**config.mk**
```make
export PLATFORM = ihp-sg13g2
export DESIGN_NAME = wolfram_ca_engine_flat
export DESIGN_NICKNAME = d
export VERILOG_FILES = /design/src/rtl/wolfram_ca_engine_if.sv /design/src/rtl/wolfram_ca_engine.sv /design/src/flat_wrapper.sv
export SDC_FILE = /design/constraint.sdc
export NUM_CORES = 1
export LEC_CHECK = 0
export ABC_CLOCK_PERIOD_IN_PS = 2700
export BUFFER_PORTS_ARGS = -buffer_cell sg13g2_buf_1
export CAP_MARGIN = 20
export CELL_PAD_IN_SITES_DETAIL_PLACEMENT = 1
export CELL_PAD_IN_SITES_GLOBAL_PLACEMENT = 1
export CORE_UTILIZATION = 45
export CTS_CLUSTER_SIZE = 7
export DETAILED_ROUTE_END_ITERATION = 10
export GPL_ROUTABILITY_DRIVEN = 1
export PLACE_DENSITY_LB_ADDON = 0.15
export SYNTH_ARGS = -nofsm -noshare
export SYNTH_HDL_FRONTEND = slang
export SYNTH_SLANG_ARGS = --single-unit
```
**constraint.sdc**
```tcl
create_clock -name clk -period 2.7 [get_ports clk]
set_input_delay 0 -clock clk [delete_from_list [all_inputs] [get_ports clk]]
set_output_delay 0 -clock clk [all_outputs]
set_load 0.05 [all_outputs]
```
**src/rtl/wolfram_ca_engine_if.sv**
```systemverilog
// wolfram_ca_engine_if: host-side control/status bundle for the cellular-automaton engine
interface wolfram_ca_engine_if #(
  parameter int WIDTH  = 16,
  parameter int STEP_W = 8
);
  logic              rule_we;
  logic [7:0]        rule_in;
  logic              load;
  logic [WIDTH-1:0]  seed;
  logic              wrap;
  logic              start;
  logic [STEP_W-1:0] steps;
  logic              busy;
  logic              done;
  logic [WIDTH-1:0]  cells;
  logic [STEP_W-1:0] gen_count;
  modport master (
    output rule_we, rule_in, load, seed, wrap, start, steps,
    input  busy, done, cells, gen_count
  );
  modport slave (
    input  rule_we, rule_in, load, seed, wrap, start, steps,
    output busy, done, cells, gen_count
  );
endinterface

```
**src/rtl/wolfram_ca_engine.sv**
```systemverilog
// wolfram_ca_engine: elementary CA row stepped under a programmable 8-bit rule with start/busy/done runs
module wolfram_ca_engine #(
  parameter int         WIDTH        = 16,
  parameter int         STEP_W       = 8,
  parameter logic [7:0] DEFAULT_RULE = 8'hD2
) (
  input logic               clk,
  input logic               rst,
  wolfram_ca_engine_if.slave bus
);
  typedef enum logic {IDLE, RUN} state_t;
  state_t            state, state_nx;
  logic [7:0]        rule;
  logic [WIDTH-1:0]  cells, nxt;
  logic [WIDTH+1:0]  ext;
  logic [STEP_W-1:0] gen, rem;
  logic              wrap_q, done, done_nx, go, zero_go, last;
  assign go      = state == IDLE && !bus.load && bus.start && bus.steps != '0;
  assign zero_go = state == IDLE && !bus.load && bus.start && bus.steps == '0;
  assign last    = state == RUN && !bus.load && rem == STEP_W'(1);
  // Row extended by one neighbour on each side; outside cells read 0 unless the run wraps.
  assign ext = {wrap_q & cells[0], cells, wrap_q & cells[WIDTH-1]};
  for (genvar i = 0; i < WIDTH; i++) begin : g_cell
    assign nxt[i] = rule[3'd7 - ext[i+2:i]];
  end
  // Next state: IDLE->RUN on a nonzero start, RUN->IDLE on the final step or an aborting load.
  always_comb begin
    state_nx = state;
    done_nx  = zero_go || last;
    if (state == IDLE) state_nx = go ? RUN : IDLE;
    else               state_nx = (bus.load || rem == STEP_W'(1)) ? IDLE : RUN;
  end
  // State, row, counters and rule register.
  always_ff @(posedge clk or posedge rst) begin
    if (rst) begin
      state  <= IDLE;
      done   <= 1'b0;
      rule   <= DEFAULT_RULE;
      cells  <= '0;
      gen    <= '0;
      rem    <= '0;
      wrap_q <= 1'b0;
    end else begin
      state <= state_nx;
      done  <= done_nx;
      if (bus.load) begin
        cells <= bus.seed;
        gen   <= '0;
      end else if (state == RUN) begin
        cells <= nxt;
        gen   <= gen + STEP_W'(1);
        rem   <= rem - STEP_W'(1);
      end else if (go) begin
        rem    <= bus.steps;
        wrap_q <= bus.wrap;
      end
      if (state == IDLE && bus.rule_we) rule <= bus.rule_in;
    end
  end
  assign bus.busy      = state == RUN;
  assign bus.done      = done;
  assign bus.cells     = cells;
  assign bus.gen_count = gen;
endmodule

```
**src/flat_wrapper.sv**
```systemverilog
// flat-port wrapper written by rule: the top's interface ports become plain ports
module wolfram_ca_engine_flat 
#(
  parameter int         WIDTH        = 16,
  parameter int         STEP_W       = 8,
  parameter logic [7:0] DEFAULT_RULE = 8'hD2
)
  (clk, rst, bus_rule_we, bus_rule_in, bus_load, bus_seed, bus_wrap, bus_start, bus_steps, bus_busy, bus_done, bus_cells, bus_gen_count);
  wolfram_ca_engine_if #(.WIDTH(WIDTH), .STEP_W(STEP_W)) bus_i ();
  input logic clk;
  input logic rst;
  input wire logic [$bits(bus_i.rule_we)-1:0] bus_rule_we;
  input wire logic [$bits(bus_i.rule_in)-1:0] bus_rule_in;
  input wire logic [$bits(bus_i.load)-1:0] bus_load;
  input wire logic [$bits(bus_i.seed)-1:0] bus_seed;
  input wire logic [$bits(bus_i.wrap)-1:0] bus_wrap;
  input wire logic [$bits(bus_i.start)-1:0] bus_start;
  input wire logic [$bits(bus_i.steps)-1:0] bus_steps;
  output wire logic [$bits(bus_i.busy)-1:0] bus_busy;
  output wire logic [$bits(bus_i.done)-1:0] bus_done;
  output wire logic [$bits(bus_i.cells)-1:0] bus_cells;
  output wire logic [$bits(bus_i.gen_count)-1:0] bus_gen_count;
  assign bus_i.rule_we = bus_rule_we;
  assign bus_i.rule_in = bus_rule_in;
  assign bus_i.load = bus_load;
  assign bus_i.seed = bus_seed;
  assign bus_i.wrap = bus_wrap;
  assign bus_i.start = bus_start;
  assign bus_i.steps = bus_steps;
  assign bus_busy = bus_i.busy;
  assign bus_done = bus_i.done;
  assign bus_cells = bus_i.cells;
  assign bus_gen_count = bus_i.gen_count;
  wolfram_ca_engine #(.WIDTH(WIDTH), .STEP_W(STEP_W), .DEFAULT_RULE(DEFAULT_RULE)) u_core (.clk(clk), .rst(rst), .bus(bus_i));
endmodule
```
==> results of run 1 <==
## layout make-up
cell class,instances,area (µm²)
Fill cell,778,5102
Multi-Input combinational cell,230,3010
Sequential cell,43,2107
Timing Repair Buffer,127,1149
Clock buffer,9,130.6
Inverter,19,108.9
Clock inverter,5,27.22
## power by group
group	switching (W)	internal (W)
Clock	0.000156	0.000128
Sequential	0.000121	0.00101
Combinational	0.000350	0.000341
Total	0.000627	0.00148
## logic make-up (layout without fill, tap and decap cells)
| kind of cell | Yosys count | in the layout | share of synthesized area (%) |
|---|---|---|---|
| multiplexers | 37 | 37 | 21.36 |
| AO/OA/AOI/OAI | 75 | 75 | 14.03 |
| AND/OR/NAND/NOR | 110 | 110 | 17.42 |
| buffers and inverters | 50 | 160 | 6.623 |
| XOR/XNOR | 8 | 8 | 2.119 |
| flip-flops | 43 | 43 | 38.45 |
## flip-flops by register name, summed over array words and instances, names as in the netlist
register / flops
u_core.bus.busy: 1
u_core.bus.cells: 16
u_core.wrap_q: 1
u_core.rem: 8
u_core.rule: 8
u_core.bus.done: 1
u_core.bus.gen_count: 8
## critical path, stage by stage (launching register included)
cell and delay [ps]:
dfrbpq_1 250, inv_1 150, buf_1 150, buf_1 190, nand2_1 240, buf_1 180
mux2_1 150
## through the flow
| step | util (%) | std cells | hold WS [ps] | setup slack [ps] | area, µm² |
|---|---|---|---|---|---|
| after floorplan | - | 323 | 81.79 | 1573 | 5479 |
| after global placement | 51.28 | 394 | 143.0 | 1392 | 5966 |
| after detailed placement | 51.28 | 394 | 144.0 | 1283 | 5966 |
| after CTS | 56.14 | 433 | 1.510 | 1259 | 6532 |
| after global routing | 56.14 | 433 | 2.972 | 1139 | 6532 |
| final | 56.14 | 433 | 11.81 | 1270 | 6532 |
## synth_stat cells, types with 12 or more instances
| library cell | number | area, µm² |
|---|---|---|
| mux2_1 | 12 | 217.7 |
| nor3_1 | 14 | 127.0 |
| dfrbpq_1 | 43 | 2107 |
| o21ai_1 | 27 | 244.9 |
| mux4_1 | 25 | 952.6 |
| inv_1 | 16 | 87.09 |
| buf_2 | 16 | 145.2 |
| a21oi_1 | 19 | 172.4 |
| a22oi_1 | 14 | 151.9 |
| nand2_1 | 24 | 174.2 |
| nor2_1 | 30 | 217.7 |
| buf_1 | 15 | 108.9 |
## metal layers
| layer | share of wire, % | vias to the layer above | global-route usage (%) |
|---|---|---|---|
| Metal3 | 43 | 56 | 12.62 |
| Metal4 | 2.4 | 0 | 0 |
| Metal1 | - | 1440 | - |
| Metal2 | 55 | 1288 | 21.69 |
| Metal5 | 0 | - | 0 |
## what timing repair did
item | CTS | global route
hold endpoints to repair | 25 | 0
resized for setup | 0 | 0
setup buffers | 0 | 0
hold buffers | 25 | 0
## final timing paths
| path | cells after the start | to | from |
|---|---|---|---|
| setup / recovery | 6 | u_core.rule[2] | u_core.bus.busy |
| hold / removal | 3 | u_core.rem[5] | bus_steps[5] |
| setup reg to reg | 6 | u_core.rule[2] | u_core.bus.busy |
| hold reg to reg | 2 | u_core.rem[5] | u_core.rem[5] |
| max in group asynchronous | 5 | u_core.bus.cells[4] | rst |
| min in group asynchronous | 3 | u_core.bus.cells[8] | rst |
==> results.toml, run 1 <==
[synth]
seq_area_frac_synth_pct = 38.45
mappedNetlistArea_um2 = 5479
syn_nets = 361
synth-seq-cells = 43
synth_cell_type_count = 32
syn_inst = 323
dominantRegCellSynth = "dfrbpq_1"
synthesis.yosys.warnings = 1
syn_area_per_cell_um2 = 16.96

[critical_path]
cp_data_required_time_ps = 2820
capturing_element_type_of_the_critical_path = "flip-flop"
timing.critical_path.from_type = "flip-flop"
worst-path-max-fanout = 8
timing.critical_path.arrival_ps = 1550
r2r_slack_ps = 1270
worstSetupPathType = "reg -> reg"

[timing]
min_period_over_period_pct = 52.95
slew-limit-headroom_pct = 87.75
worstMarginPinSlew_ps = 307.2
number_of_max_fanout_violations_in_the_final_report = 0
final.setup_skew_ps = 6.457
setup_viol_count_final = 0
timing_hold_violations_final = 0
fmax_mhz = 699.4
rsz_0062_raised_after_global_routing = "false"
period_needed_ps = 1430
maxSlewViolCount = 0
timing.setup.tns_ps = 0

[layout]
flow.area_growth_from_synthesis_pct = 19.21
layout_common_cells = "buf_1 (102), dfrbpq_1 (43), nor2_1 (30)"
nets = 468
share_of_post_route_cells_with_drive_strength_above_1_pct = 3.464
layout_commonest_cell = "buf_1"
antenna-diode-count = 0

[floorplanning]
core_um2 = 11630
floorplan.die.width_um = 145.3
floorplan.die_area_um2 = 21130
floorplan.rows = 28
initial_core_util_pct = 47.10
die_height_um = 145.3
boundaryPins = 64
taps = 0

[routing]
ant_nets = 0
drt-initial-drc-count = 148
avgViaCountPerCell = 6.430
metal4_length_um = 303
via_count_of_the_routed_design = 2784
post_drt_wl_per_cell_um = 29.11
route.layer.metal2.wl_um = 6893
dr.pass1.iters = 4
finalWirelength_um = 12600
drt_drc_violations_left = 0
wl_metal3_um = 5407

[pwr]
leakage_nw = 313.8
cellPowerDensity_nw_per_um2 = 322.3
p_total_w = 0.002105
ir_drop_uv = 3767

[outcome]
status = "finished clean"

[clock_network]
tritoncts_clock_tree = "done"
cts_buffers = 9
cts.reportedPaths.clkPinSlew_ps = 50
sink_count_of_the_clock_tree = 43
cts_max_path_buffers = 2
clock_root_cell = "buf_4"
htreeDepth = 3
clkLatencyLatePin_ps = 230

[worst_hold_path]
hold_crit_class = "in -> reg"

[grt]
grt_pass1_vias = 3000
grt_max_degree = 9
grt_first_pass_wirelength_um = 20310
grt_residual_overflow = 0
global_route.usage.total_pct = 8.294
antenna_found_initial = 0

[place]
dp_hpwl_um = 9745
buffer_ports.inserted = 63
finalWeightedCongestion = 0.4826

[run]
timing.max_cap.violations = 0
No activity file was read; power rests on OpenSTA's default activity.
==> run 2: changes to the inputs <==
ABC_CLOCK_PERIOD_IN_PS = 1500   (was 2700)
clock period = 1.5 ns   (was 2.7 ns; I/O delays follow)
==> run 2 against run 1 <==
Net effect:
- the run now ends with negative hold slack unresolved
- routed wire length up 1.1%
- worst setup slack worse by 920 ps
- clock skew up 0.97 ps
- combinational power up 81%
- register-to-register slack worse by 920 ps
- via count up 2.7%
- final area up 1.1%
- largest cell class unchanged
- fmax up 24%
- sequential cell count unchanged
- hold slack worse by 12 ps
- first-iteration DRC count up 51%
- highest routed layer unchanged
- final cell count up 1.4%
==> results.toml, run 2 (synthesis gave the netlist of run 1 again) <==
[outcome]
status = "finished, violations left"
failed_checks = "negative hold slack"

[pwr]
cellPowerDensity_nw_per_um2 = 576.9
ir_drop_uv = 5804
p_total_w = 0.003811
leakage_nw = 307.9

[timing]
rsz_0062_raised_after_global_routing = "false"
final.setup_skew_ps = 7.428
timing.setup.tns_ps = 0
final.setup.worst_slack_ps = 347.1
min_period_over_period_pct = 76.86
worstMarginPinSlew_ps = 305.7
slew-limit-headroom_pct = 87.81
timing_hold_violations_final = 1
period_needed_ps = 1153
setup_viol_count_final = 0
number_of_max_fanout_violations_in_the_final_report = 0
fmax_mhz = 867.4
maxSlewViolCount = 0
worst_hold_slack_ps = -0.3147

[floorplanning]
floorplan.die_area_um2 = 21130
core_um2 = 11630
taps = 0
boundaryPins = 64
floorplan.die.width_um = 145.3
die_height_um = 145.3
floorplan.rows = 28
initial_core_util_pct = 47.10

[critical_path]
timing.critical_path.from_type = "flip-flop"
worstSetupPathType = "reg -> reg"
worst-path-max-fanout = 8
capturing_element_type_of_the_critical_path = "flip-flop"
slowest_delay_ps = 300
cp_slowest_cell = "nand4_1"
crit_chain = "nand4_1 -> nor3_2 -> nand3_1 -> xor2_1 -> nor2_1"
cp_data_required_time_ps = 1620
timing.critical_path.arrival_ps = 1270

[routing]
drt-initial-drc-count = 223
drt_drc_violations_left = 0
dr.pass1.iters = 4
avgViaCountPerCell = 6.515
ant_nets = 0
via_count_of_the_routed_design = 2860
post_drt_wl_per_cell_um = 29.02
finalWirelength_um = 12740

[grt]
groute.layer.metal2.usage_pct = 21.84
grt_max_degree = 9
use_metal4_pct = 0.1308
grt_first_pass_wirelength_um = 20160
grtUsagemetal3_pct = 12.35
grt_residual_overflow = 0
global_route.usage.total_pct = 8.280
gr-max-usage-layer = "Metal2"
grt_pass1_vias = 3046
antenna_found_initial = 0

[worst_hold_path]
hold_crit_class = "in -> reg"

[layout]
flow.area_growth_from_synthesis_pct = 20.56
antenna-diode-count = 0
post-route-cell-area_um2 = 6606
share_of_post_route_cells_with_drive_strength_above_1_pct = 3.872
registers.top_by_ff_count = "u_core.bus.cells"
layout_commonest_cell = "buf_1"
number_of_flip_flops_under_the_largest_register_name = 16
nets = 474
layout_common_cells = "buf_1 (103), dfrbpq_1 (43), nor2_1 (30)"

[clock_network]
clkLatencyLatePin_ps = 240
clock_root_cell = "buf_4"
tritoncts_clock_tree = "done"
cts_max_path_buffers = 2
sink_count_of_the_clock_tree = 43
cts_resized = 0
htreeDepth = 3
cts_buffers = 9
cts.reportedPaths.clkPinSlew_ps = 50
postCtsSetupBuffers = 0

[place]
preCtsSetupSlack_ps = 374.3
dp_hpwl_um = 9699
placement.cell_area_um2 = 5991
finalWeightedCongestion = 0.4784
buffer_ports.inserted = 63

[run]
timing.max_cap.violations = 0
run 2: power breakdown:
part	total [W]	internal [W]	switching (W)
clock network	0.000511	0.000231	0.000280
registers	0.00205	0.00182	0.000230
logic	0.00125	0.000620	0.000633
run 2: routing by layer:
metal,vias up,wire [µm]
Metal1,1456,-
Metal4,0,302
Metal2,1341,6961
Metal3,63,5475
Metal5,-,0
run 2: cell type report:
class                           count  area (µm²)
Timing Repair Buffer              133        1223
Fill cell                         775        5028
Clock inverter                      5       27.22
Sequential cell                    43        2107
Inverter                           19       108.9
Multi-Input combinational cell    230        3010
Clock buffer                        9       130.6
run 2: timing repair:
action                     in CTS  in global routing
hold buffers                   25                  3
setup endpoints to repair       0                  0
hold endpoints to repair       25                  3
run 2: final timing paths:
| kind | from | to | slack [ps] | depth (start not counted) |
|---|---|---|---|---|
| max | u_core.bus.busy | u_core.bus.gen_count[7] | 350 | 5 |
| min | bus_load | u_core.rem[7] | -0.3 | 2 |
| max reg2reg | u_core.bus.busy | u_core.bus.gen_count[7] | 350 | 5 |
| min reg2reg | u_core.rem[5] | u_core.rem[5] | 300 | 2 |
| max in group asynchronous | rst | u_core.rule[4] | 1020 | 4 |
| min in group asynchronous | rst | u_core.bus.cells[8] | 90 | 2 |
run 2: worst max-delay path: cells and delay by family, from the launching register on:
family	cells	cell delay [ps]
flops	1	260
xor+xnor	1	110
simple gates	4	670
run 2: per-stage QoR:
stage	utilization [%]	instances
3_3_place_gp	51.50	397
6_report	56.78	439
5_1_grt	56.78	439
3_5_place_dp	51.50	397
4_1_cts	56.36	436
2_1_floorplan	-	323
==> run 3: changes to the inputs <==
ABC_CLOCK_PERIOD_IN_PS = 900   (was 1500)
CORE_UTILIZATION = 41   (was 45)
clock period = 0.9 ns   (was 1.5 ns; I/O delays follow)
==> run 3 against run 2 <==
Net effect:
- the run ends with negative setup slack unresolved
- clock skew rose by 2.9 ps
- critical endpoint is now u_core.bus.cells[1]
- sequential cell count stayed put
- non-clock buffer count increased by 91
- routed wire length rose by 23%
==> results.toml, run 3 (synthesis gave the netlist of run 1 again) <==
[layout]
share_of_post_route_cells_with_drive_strength_above_1_pct = 26.88
post_layout_util_pct = 61.93
registers.top_by_ff_count = "u_core.bus.cells"
layout_commonest_cell = "buf_1"
layout_common_cells = "buf_1 (133), buf_2 (32), o21ai_1 (27), dlygate4sd3_1 (27), dfrbpq_2 (26)"
flow.area_growth_from_synthesis_pct = 47.65
antenna-diode-count = 0
num-fill-cells = 851
nets = 565
number_of_flip_flops_under_the_largest_register_name = 16

[pwr]
leakage_nw = 319.9
cellPowerDensity_nw_per_um2 = 915.0
ir_drop_uv = 16600

[grt]
grt_residual_overflow = 0
grt_max_degree = 9
grt_first_pass_wirelength_um = 23000
global_route.usage.total_pct = 9.030
grt_pass1_vias = 3347
antenna_found_initial = 0

[timing]
final.setup_skew_ps = 10.36
final.setup.worst_slack_ps = -72.22
timing.setup.tns_ps = -612.5
worst_hold_slack_ps = 31.59
fmax_mhz = 1029
period_needed_ps = 972.2
rsz_0062_raised_after_global_routing = "true"
min_period_over_period_pct = 108.0
number_of_max_fanout_violations_in_the_final_report = 0
slew-limit-headroom_pct = 90.48
maxSlewViolCount = 0
timing_hold_violations_final = 0
worstMarginPinSlew_ps = 238.7
setup_viol_count_final = 17

[floorplanning]
die_height_um = 150.6
boundaryPins = 64
floorplan.die_area_um2 = 22680
core_um2 = 13060
floorplan.die.width_um = 150.6
floorplan.rows = 30
initial_core_util_pct = 41.94
taps = 0

[routing]
drt-initial-drc-count = 233
avgViaCountPerCell = 6.141
post_drt_wl_per_cell_um = 29.57
drt_drc_violations_left = 0
via_count_of_the_routed_design = 3267
finalWirelength_um = 15730
ant_nets = 0
dr.pass1.iters = 4

[critical_path]
cp_slowest_cell = "dfrbpq_2"
worst-path-max-fanout = 6
worstSetupPathType = "reg -> reg"
capturing_element_type_of_the_critical_path = "flip-flop"
timing.critical_path.arrival_ps = 1090
cp_buf_inv_count = 2
crit_chain = "inv_4 -> buf_2 -> mux2_1 -> a221oi_1 -> o21ai_1 -> and2_1"
cp_data_required_time_ps = 1020
critPathTopFamily = "compound AO/OA/AOI/OAI gates"
slowest_delay_ps = 210
timing.critical_path.from_type = "flip-flop"

[run]
timing.max_cap.violations = 0

[place]
buffer_ports.inserted = 63
finalWeightedCongestion = 0.4692
dp_hpwl_um = 11200

[outcome]
failed_checks = "negative setup slack"
status = "finished, violations left"

[clock_network]
cts_max_path_buffers = 2
sink_count_of_the_clock_tree = 43
tritoncts_clock_tree = "done"
cts_buffers = 9
cts.reportedPaths.clkPinSlew_ps = 60
htreeDepth = 3
clkLatencyLatePin_ps = 240
clock_root_cell = "buf_4"

[worst_hold_path]
hold_crit_class = "in -> async"
## run 3: changes by cell type in the layout (fill, tap and decap cells not counted), sizes merged
cell / change
buf: +94
dlygate4sd3: -1
## run 3: area by class of cell
type	instances	area (µm²)	share of cell area [%]
repair buffers	224	2446	30.23
clock inverters	5	27.22	0.3364
inverters	19	136.1	1.682
flip-flops and latches	43	2154	26.62
clock buffers	11	145.2	1.794
multi-input cells	230	3182	39.34
## run 3: worst reg2reg max path, stage by stage, from the launching register on
cell and delay, ps:
dfrbpq_2 210, inv_4 50, buf_2 90, mux2_1 130, a221oi_1 170, o21ai_1 100
and2_1 100
## run 3: path summary, 6_finish.rpt
path | start | endpoint | slack [ps] | depth (start not counted)
max | u_core.rule[6] | u_core.bus.cells[1] | -70 | 6
min | rst | u_core.rem[1] | 30 | 2
max reg2reg | u_core.rule[6] | u_core.bus.cells[1] | -70 | 6
min reg2reg | u_core.rem[5] | u_core.rem[5] | 320 | 2
max in group asynchronous | rst | u_core.rule[4] | 370 | 5
min in group clk | bus_seed[12] | u_core.bus.cells[12] | 30 | 3
## run 3: power breakdown
group / internal [W] / switching, W
Clock: 0.000410 / 0.000489
Combinational: 0.00165 / 0.00147
Sequential: 0.00308 / 0.000301
Total: 0.00514 / 0.00226
## run 3: metrics by stage
stage	std cells	worst slack, ps	power, W	cell area [µm²]
2_1_floorplan	323	-115.3	0.005086	5668
3_3_place_gp	465	-23.64	0.005735	6664
3_5_place_dp	466	-79.52	0.005811	6672
4_1_cts	514	-55.73	0.006901	7461
5_1_grt	532	-161.9	0.007787	8090
6_report	532	-72.22	0.007403	8090
## run 3: what timing repair did
item | CTS | global route
hold endpoints to repair | 26 | 1
gates resized for setup | 29 | 77
setup buffers | 6 | 18
pin swaps | 3 | 21
endpoints found under the setup margin | 22 | 44
cloned | 0 | 0
hold buffers | 26 | 1
## run 3: layer usage
metal / GRT usage, % / routed length [µm]
Metal2: 24.85 / 9166
Metal4: 0.3057 / 681
Metal3: 12.44 / 5841
Metal5: 0 / 40
